==> src/rtl/instruction_fetch.sv <==
// Instruction fetch: single-outstanding memory requester feeding a 2-entry
// {pc, word} buffer, with redirect support that discards wrong-path fetches.
module instruction_fetch #(
   parameter logic [31:0] RESET_PC = 32'h0000_0000
) (
   input  logic        clk,
   input  logic        reset,
   output logic        mem_req,
   output logic [31:0] mem_addr,
   input  logic        mem_ack,
   input  logic [31:0] mem_rdata,
   output logic        instr_valid,
   input  logic        instr_ready,
   output logic [31:0] instruction,
   output logic [31:0] instr_pc,
   input  logic        redirect,
   input  logic [31:0] redirect_pc
);

   typedef enum logic {RUN, DROP} state_t;

   state_t           state_q, state_d;
   logic [31:0]      fetch_pc_q, fetch_pc_d;
   logic [31:0]      pend_pc_q, pend_pc_d;
   logic [1:0]       count_q, count_d;
   logic [1:0][31:0] pc_q, pc_d;
   logic [1:0][31:0] word_q, word_d;

   logic        push, pop;
   logic [31:0] redir_al;

   assign redir_al    = {redirect_pc[31:2], 2'b00};
   assign mem_req     = !reset && ((state_q == RUN && count_q != 2'd2) || state_q == DROP);
   assign mem_addr    = fetch_pc_q;
   assign instr_valid = !reset && (count_q != 2'd0);
   assign instruction = word_q[0];
   assign instr_pc    = pc_q[0];

   assign push = (state_q == RUN) && mem_req && mem_ack && !redirect;
   assign pop  = instr_valid && instr_ready;

   always_comb begin
      state_d    = state_q;
      fetch_pc_d = fetch_pc_q;
      pend_pc_d  = pend_pc_q;
      count_d    = count_q;
      pc_d       = pc_q;
      word_d     = word_q;

      // A pop in a redirect cycle is still delivered; everything else is flushed.
      if (redirect) begin
         count_d = 2'd0;
      end else begin
         case ({push, pop})
            2'b10: begin
               if (count_q == 2'd0) begin
                  pc_d[0] = fetch_pc_q;
                  word_d[0] = mem_rdata;
               end else begin
                  pc_d[1] = fetch_pc_q;
                  word_d[1] = mem_rdata;
               end
               count_d = count_q + 2'd1;
            end
            2'b01: begin
               pc_d[0]   = pc_q[1];
               word_d[0] = word_q[1];
               count_d   = count_q - 2'd1;
            end
            2'b11: begin
               if (count_q == 2'd2) begin
                  pc_d[0]   = pc_q[1];
                  word_d[0] = word_q[1];
                  pc_d[1]   = fetch_pc_q;
                  word_d[1] = mem_rdata;
               end else begin
                  pc_d[0]   = fetch_pc_q;
                  word_d[0] = mem_rdata;
               end
            end
            default: ;
         endcase
      end

      case (state_q)
         RUN: begin
            if (redirect) begin
               // An unacked request cannot be withdrawn; wait it out in DROP.
               if (mem_req && !mem_ack) begin
                  pend_pc_d = redir_al;
                  state_d   = DROP;
               end else begin
                  fetch_pc_d = redir_al;
               end
            end else if (push) begin
               fetch_pc_d = fetch_pc_q + 32'd4;
            end
         end
         DROP: begin
            if (mem_ack) begin
               fetch_pc_d = redirect ? redir_al : pend_pc_q;
               state_d    = RUN;
            end else if (redirect) begin
               pend_pc_d = redir_al;
            end
         end
         default: state_d = RUN;
      endcase
   end

   always_ff @(posedge clk) begin
      if (reset) begin
         state_q    <= RUN;
         fetch_pc_q <= RESET_PC;
         count_q    <= 2'd0;
      end else begin
         state_q    <= state_d;
         fetch_pc_q <= fetch_pc_d;
         pend_pc_q  <= pend_pc_d;
         count_q    <= count_d;
         pc_q       <= pc_d;
         word_q     <= word_d;
      end
   end

endmodule
==> config.mk <==
export PLATFORM = asap7
export DESIGN_NAME = instruction_fetch
export DESIGN_NICKNAME = d
export VERILOG_FILES = /design/src/rtl/instruction_fetch.sv
export SDC_FILE = /design/constraint.sdc
export NUM_CORES = 1
export LEC_CHECK = 0
export ABC_AREA = 1
export BUFFER_PORTS_ARGS = -buffer_cell BUFx3_ASAP7_75t_R
export CAP_MARGIN = 20
export CORE_MARGIN = 2
export CORE_UTILIZATION = 56
export CORNER = WC
export DETAILED_ROUTE_END_ITERATION = 8
export GPL_ROUTABILITY_DRIVEN = 0
export GPL_TIMING_DRIVEN = 0
export PLACE_DENSITY = 0.79
export SYNTH_ARGS = -nofsm -noshare
export SYNTH_HDL_FRONTEND = slang
export SYNTH_SLANG_ARGS = --single-unit
==> constraint.sdc <==
# times in ps, capacitances in fF
create_clock -name clk -period 860 [get_ports clk]
set_input_delay 43 -clock clk [delete_from_list [all_inputs] [get_ports clk]]
set_output_delay 43 -clock clk [all_outputs]
set_load 2 [all_outputs]
## Word level (Yosys, flattened, before mapping)

Cells that the tools add are included.

- Add/sub/neg operators: 3
- Eq/ne operators: 14
- Muxes and demuxes: 27
- Bitwise operators: 3
- Reductions and logical operators: 22

Operators by type and width:

| operator | count |
|---|---|
| $mux W32 | 16 |
| $pmux W32 S2 | 4 |
| $pmux W32 S3 | 2 |
| $add A32 B3 Y32 const B | 1 |
| $ne A2 B2 Y1 const B | 7 |
| $logic_and A1 B1 Y1 | 8 |
| $reduce_and A4 Y1 | 2 |
| $eq A2 B2 Y1 const B | 3 |
| $ne A3 B3 Y1 const B | 2 |
| $reduce_bool A2 Y1 | 3 |
| $reduce_and A5 Y1 | 1 |
| $pmux W2 S2 | 1 |
| $logic_not A1 Y1 | 3 |
| $mux W1 | 3 |
| $not A1 Y1 | 3 |
| $reduce_and A3 Y1 | 1 |
| $reduce_bool A3 Y1 | 1 |
| $add A2 B1 Y2 const B | 1 |
| $eq A2 B1 Y1 const B | 1 |
| $logic_not A2 Y1 | 1 |
| $ne A2 B1 Y1 const B | 1 |
| $pmux W1 S2 | 1 |
| $reduce_or A2 Y1 | 1 |
| $sub A2 B1 Y2 const B | 1 |
| $logic_or A1 B1 Y1 | 1 |

- Flip-flop bits (word level): 195
- Output and inout bits: 98
- Logic and storage cells: 77

## Depth between registers and ports, before layout

Gate-level depths: netlist of the first run.

- Depth in word-level cells: 10
- Gate-level depth with buffers: 10

## Worst setup path after synthesis of the first run

Ideal clock, no wire load.

- Kind: flip-flop to flip-flop
- From: register count_q[0]
- To: register pc_q, in the netlist instr_pc[0]
- Library setup time: 30.0 ps
- Arrival: 407.5 ps
- Required time: 830.0 ps
- Slack: 422.5 ps
- Stages on the path, launching flop included: 10
- Buffers on the path: 2
- Period minus slack after synthesis: 437.5 ps
- Cells stage by stage: DFFHQNx1 -> INVx1 -> NOR2x1 -> AO21x1 -> NOR2x2 -> AOI21x1 -> OR2x2 -> BUFx3 -> BUFx3 -> OAI21x1

- Longest elaborated chain between the ends: 10
- Elaborated cells between the ends (all ways): 20

RTL lines:

| what | line | RTL |
|---|---|---|
| start: declaration | 25 | `logic [1:0] count_q, count_d;` |
| start signal: assignment | 120 | `count_q <= count_d;` |
| $ne A2 B2 Y1 | 33 | `assign mem_req = !reset && ((state_q == RUN && count_q != 2'd2) \|\| state_q == DROP);` |
| $logic_and A1 B1 Y1 | 33 |  |
| $logic_or A1 B1 Y1 | 33 |  |
| $logic_and A1 B1 Y1 | 33 |  |
| $logic_and A1 B1 Y1 (3 in series) | 39 | `assign push = (state_q == RUN) && mem_req && mem_ack && !redirect;` |
| $eq A2 B2 Y1 or $eq A2 B1 Y1 (tied branches) | 54 | `case ({push, pop})` |
| $ne A2 B2 Y1 (no source line) or $reduce_bool A3 Y1 (tied branches) | n/a |  |
| $reduce_and A4 Y1 (no source line) | n/a |  |
| end signal: assignment | 121 | `pc_q <= pc_d;` |
| end: declaration | 26 | `logic [1:0][31:0] pc_q, pc_d;` |

Parallel ways exist; a longest one is shown, timed or not.
A chain may end at the register's enable or synchronous reset.

## Final worst setup path of the first run

- From: register count_q[0]
- To: register pc_q, in the netlist instr_pc[1]

The elaborated chain is that of the path after synthesis.

==> impl_metrics.toml, run 1 <==
[global_route]
gr-total-overflow = 0
grt_max_degree = 22
grt_first_pass_wirelength_um = 5749
track_usage_pct = 9.731
grt_pass1_vias = 11432

[synthesis]
synthDistinctLibCells = 30
syn_avg_cell_area_um2 = 0.1167
ys_seq_area_share_pct = 34.48
ys_warn_count = 1
synth_area_um2 = 164.9
synth-seq-cells = 195
syn_nets = 1482
netlist_instances = 1413

[final_layout]
area_growth_pct = 24.15
utilization_pct = 71.68
diodes = 0
layout-drive-gt1-share_pct = 33.31
fin_nets = 1863

[cts]
tritoncts = "done"
insertion_delay_ps = 131
clk_pin_slew_ps = 32
root_buffer = "BUFx4"
cts_buffers = 17
h-tree-depth = 4
cts.sinks = 195
cts_buffer_depth = 2

[drt]
wire_per_inst_um = 1.857
drt-total-wl_um = 3585
final_antenna_net_count = 0
dr.pass1.iters = 4
drc = 0
drt_iter0_markers = 190
via_per_inst = 6.349
vias = 12260

[worst_setup_path]
critPathRequiredTime_ps = 965
path_class = "register to register"
endpoint_kind = "register"
crit_path_start_kind = "register"
crit_fanout = 10
crit_arrival_ps = 604

[pwr]
p_switching_uw = 204.6
p_int_uw = 425.9
irDropWorstVdd_mv = 1.412
power_frac_comb_pct = 29.8
leakage_uw = 2.531
switching_share_pct = 32.32
power_density_mw_per_mm2 = 3092
p_clk_share_pct = 27.7
p_seq_share_pct = 42.4

[min_path]
min_path_type = "input pin to register"

[sta]
report.final.slew_viol_count = 0
hold_viol = 0
worst_pin_slew_ps = 108.2
period_needed_ps = 499.2
finalSetupTns_ps = 0
finClkSkew_ps = 11.51
slew_headroom_pct = 66.18
worst_hold_slack_ps = 2.955
clock.fmax_mhz = 2003
rsz0062_at_grt = "no"
finalCritPeriodShare_pct = 58.04
fin_ws_ps = 360.8
setup-violations-final = 0

[place]
io_buffers = 164
dp_slack_ps = 365.6
dp_hpwl_um = 2740

[floorplan]
die_area_um2 = 447.7
start_util_pct = 57.73
dieHeight_um = 21.16
core_area_um2 = 285.7
row_count = 62
ios = 167
die_x_um = 21.16

[status]
status = "finished, final reports clean"

[flow_run]
max_cap_violations = 0
==> what timing repair did <==
item | in CTS | in global routing
hold buffers | 195 | 3
endpoints found under the hold margin | 129 | 3
setup buffers | 0 | 0
gates resized for setup | 0 | 0
==> placed cells by master, fill, tap and decap left out, types with 5 or more instances in the layout <==
cell and count:
OAI21x1 365, BUFx2 331, INVx1 274, NAND2x1 197, DFFHQNx1 195, BUFx3 193, NOR2x1 73, AOI21x1 38
AO22x1 20, BUFx10 17, NAND3x1 15, AO21x1 14, AND2x2 13, AOI22x1 7, OA21x2 5, XOR2x2 5
==> synth_stat cells <==
cell type | number | area, um2
BUFx2 | 133 | 9.696
AOI22x1 | 7 | 1.021
NAND3x2 | 1 | 0.2916
AND2x2 | 13 | 1.137
NAND3x1 | 15 | 2.406
AND3x1 | 1 | 0.08748
AOI21x1 | 38 | 4.432
XOR2x2 | 5 | 0.8019
BUFx3 | 29 | 2.537
INVx3 | 1 | 0.07290
NOR2x1 | 73 | 6.386
INVx2 | 4 | 0.2333
OR3x1 | 3 | 0.2624
AND3x2 | 1 | 0.1021
NAND2x2 | 2 | 0.2916
NOR2x2 | 2 | 0.2916
AO221x1 | 1 | 0.1458
OAI22x1 | 1 | 0.1458
NOR3x1 | 1 | 0.1604
AO22x1 | 20 | 2.624
AO21x1 | 14 | 1.225
NAND2x1 | 197 | 17.23
BUFx6f | 3 | 0.4374
OAI21x1 | 365 | 42.57
BUFx4f | 4 | 0.4666
AND2x4 | 1 | 0.1458
INVx1 | 274 | 11.98
DFFHQNx1 | 195 | 56.86
OA21x2 | 5 | 0.5103
OR2x2 | 4 | 0.3499
==> cell type report <==
| class | instances | area [um2] |
|---|---|---|
| fill | 1441 | 80.90 |
| multi-input combinational | 770 | 82.62 |
| sequential | 195 | 56.86 |
| tap | 124 | 3.616 |
| clock inverter | 14 | 3.864 |
| inverter | 279 | 12.29 |
| clock buffer | 18 | 3.572 |
| timing repair buffer | 362 | 28.78 |
| buffer | 169 | 13.14 |
==> critical path, cell delays in order, from the launching register on <==
cell	delay [ps]
DFFHQNx1	109
INVx1	42
NOR2x1	28
AO21x1	53
OAI21x1	46
BUFx3	62
BUFx2	75
OAI21x1	32
OAI21x1	23
==> power groups by stage <==
stage	Combinational [uW]	Clock [uW]	Sequential (uW)
after global placement	176	0	276
final	189	176	269
after CTS	190	176	269
after detailed placement	178	0	277
after floorplan	133	0	276
after global routing	200	183	270
==> flip-flops by register name (all words and copies together) (netlist names) <==
register / flops
state_q: 1
count_q: 2
pend_pc_q: 32
mem_addr: 32
pc_q: 32
word_q: 32
instr_pc: 32
instruction: 32
==> cells by family (layout without fill, tap and decap cells) <==
group           Yosys count  count (layout)  synth area share (%)
flops                   195             195                 34.48
simple gates            314             314                 17.67
compound gates          451             451                 31.94
buf+inv                 448             842                 15.42
xor+xnor                  5               5                0.4863
==> path summary, 6_finish.rpt <==
kind                                             endpoint                      from  cells past startpoint  slack, ps
worst max register to register      instr_pc[1]$_DFFE_PP_   count_q[0]$_SDFFE_PP0P_                      8        361
worst max-delay path                instr_pc[1]$_DFFE_PP_   count_q[0]$_SDFFE_PP0P_                      8        361
worst min-delay path            mem_addr[22]$_SDFFE_PP0P_           redirect_pc[22]                      5          3
worst min register to register         pc_q[32]$_DFFE_PP_  mem_addr[0]$_SDFFE_PP0P_                      1         86
==> through the flow <==
| stage | cell area, um2 | total power (uW) | cells |
|---|---|---|---|
| 2_1_floorplan | 164.9 | 409.3 | 1413 |
| 3_3_place_gp | 182.9 | 452.1 | 1701 |
| 3_5_place_dp | 182.9 | 454.5 | 1701 |
| 4_1_cts | 204.5 | 635.4 | 1928 |
| 5_1_grt | 204.7 | 653.2 | 1931 |
| 6_report | 204.7 | 633.0 | 1931 |
==> metal layers <==
metal  routed length, um  global-route usage (%)  vias up
M1                     -                       -     5066
M6                     0                       0        0
M4                   318                   2.990       92
M2                  1407                   22.04     6503
M3                  1768                   20.08      599
M5                    90                   1.965        0
M7                     0                       0        -
No activity file was read; power rests on OpenSTA's default activity.
==> run 2, diff against run 1 <==
==> constraint.sdc (replaced) <==
# times in ps, capacitances in fF
create_clock -name clk -period 520 [get_ports clk]
set_input_delay 26 -clock clk [delete_from_list [all_inputs] [get_ports clk]]
set_output_delay 26 -clock clk [all_outputs]
set_load 2 [all_outputs]
==> impl_metrics.toml, run 2 (synthesis results as in run 1) <==
[pwr]
switching_share_pct = 32.37
irDropWorstVdd_mv = 2.353
p_seq_share_pct = 41.8
power_frac_comb_pct = 30.9
p_clk_share_pct = 27.3
leakage_uw = 2.599
p_switching_uw = 343.9
power_density_mw_per_mm2 = 5085
p_int_uw = 715.9

[drt]
dr.pass1.iters = 4
drt-total-wl_um = 3724
final_antenna_net_count = 0
drt_iter0_markers = 173
drc = 0
wire_per_inst_um = 1.873
via_per_inst = 6.363
vias = 12650

[worst_setup_path]
crit_arrival_ps = 596
cpPeakStageDelay_ps = 111
crit_path_start_kind = "register"
cp_slowest_cell = "DFFHQNx1"
path_delay_family = "buffers and inverters"
critPathBufInv = 3
critPathRequiredTime_ps = 623
crit_path_cell_trace = "INVx1 > NOR2x1 > INVx1 > OAI21x1 > NAND2x1 > BUFx3 > OAI21x1 > AOI21x1"
rrSetupSlack_ps = 28
path_class = "register to register"
endpoint_kind = "register"
crit_fanout = 10

[sta]
setup-violations-final = 0
clock.fmax_mhz = 2032
slew_headroom_pct = 66.05
rsz0062_at_grt = "no"
worst_pin_slew_ps = 108.6
report.final.slew_viol_count = 0
period_needed_ps = 492.2
finalSetupTns_ps = 0
hold_viol = 0
finClkSkew_ps = 10.81
finalCritPeriodShare_pct = 94.66

[floorplan]
ios = 167
dieHeight_um = 21.16
row_count = 62
die_x_um = 21.16
core_area_um2 = 285.7
die_area_um2 = 447.7
start_util_pct = 57.73

[final_layout]
final_cell_mix = "BUFx2, OAI21x1, INVx1"
multiInputGateArea_um2 = 82.62
fin_nets = 1920
design_area_um2 = 208.9
fill_cells = 1394
diodes = 0
layout_commonest_cell = "BUFx2"
layout-drive-gt1-share_pct = 35.35
seqCellArea_um2 = 56.86
area_growth_pct = 26.68

[global_route]
grt_max_degree = 22
grt_first_pass_wirelength_um = 5944
track_usage_pct = 10.06
grt_pass1_vias = 11816
gr-total-overflow = 0

[cts]
cts_buffer_depth = 2
clk_pin_slew_ps = 29
tritoncts = "done"
cts_buffers = 17
root_buffer = "BUFx4"
h-tree-depth = 4
insertion_delay_ps = 130
cts.sinks = 195

[status]
status = "finished, final reports clean"

[place]
dp_hpwl_um = 2740
io_buffers = 164
place_area_um2 = 182.9

[flow_run]
max_cap_violations = 0

[min_path]
min_path_type = "input pin to register"
-- run 2: metal layers --
metal / up-vias / global-route usage [%] / routed length [um]
M7: - / 0 / 0
M6: 0 / 0 / 0
M5: 0 / 1.974 / 90
M4: 100 / 3.067 / 331
M3: 624 / 21.23 / 1878
M2: 6746 / 22.32 / 1423
M1: 5180 / - / -
-- run 2: area by class of cell --
type	instances	area share, %
multi-input cells	770	39.55
flip-flops and latches	195	27.22
repair buffers	419	15.77
plain buffers	169	6.288
inverters	279	5.883
clock inverters	14	1.849
well taps	124	1.731
clock buffers	18	1.710
-- run 2: final timing paths --
path | to | depth (start not counted) | from
worst max register to register | mem_addr[25]$_SDFFE_PP0P_ | 8 | state_q$_SDFF_PP0_
worst min register to register | pend_pc_q[0]$_SDFFCE_PN0P_ | 1 | pend_pc_q[0]$_SDFFCE_PN0P_
worst max-delay path | mem_addr[25]$_SDFFE_PP0P_ | 8 | state_q$_SDFF_PP0_
worst min-delay path | count_q[1]$_SDFFE_PP0P_ | 7 | instr_ready
-- run 2: stage by stage --
stage	setup slack [ps]	hold slack (ps)	util (%)	power, uW	instances
finish	27.77	1.470	73.14	1062	1988
global route	8.469	0.3648	73.14	1096	1988
CTS	6.634	0.3949	73.06	1064	1985
detailed placement	25.58	59.35	64.02	750.3	1701
global placement	27.46	58.51	64.02	746.3	1701
floorplan	82.50	32.34	-	675.7	1413
-- run 2: repair_timing --
action | 4_1_cts | 5_1_grt
resized for setup | 0 | 0
setup buffers | 0 | 2
hold buffers | 252 | 1
endpoints found under the setup margin | 0 | 30
endpoints found under the hold margin | 130 | 1
-- run 2: tightest hold or removal path: cells and delay by family --
kind	cells	cell delay [ps]
buffers and inverters	3	60
AOI/OAI and AO/OA	3	48
and+or+nand+nor	1	16
-- run 2: power by group through the flow --
stage,Sequential (uW),Combinational (uW),Clock [uW]
floorplan,456,220,0
global placement,457,289,0
detailed placement,457,293,0
CTS,444,328,292
global route,446,347,303
finish,444,328,290
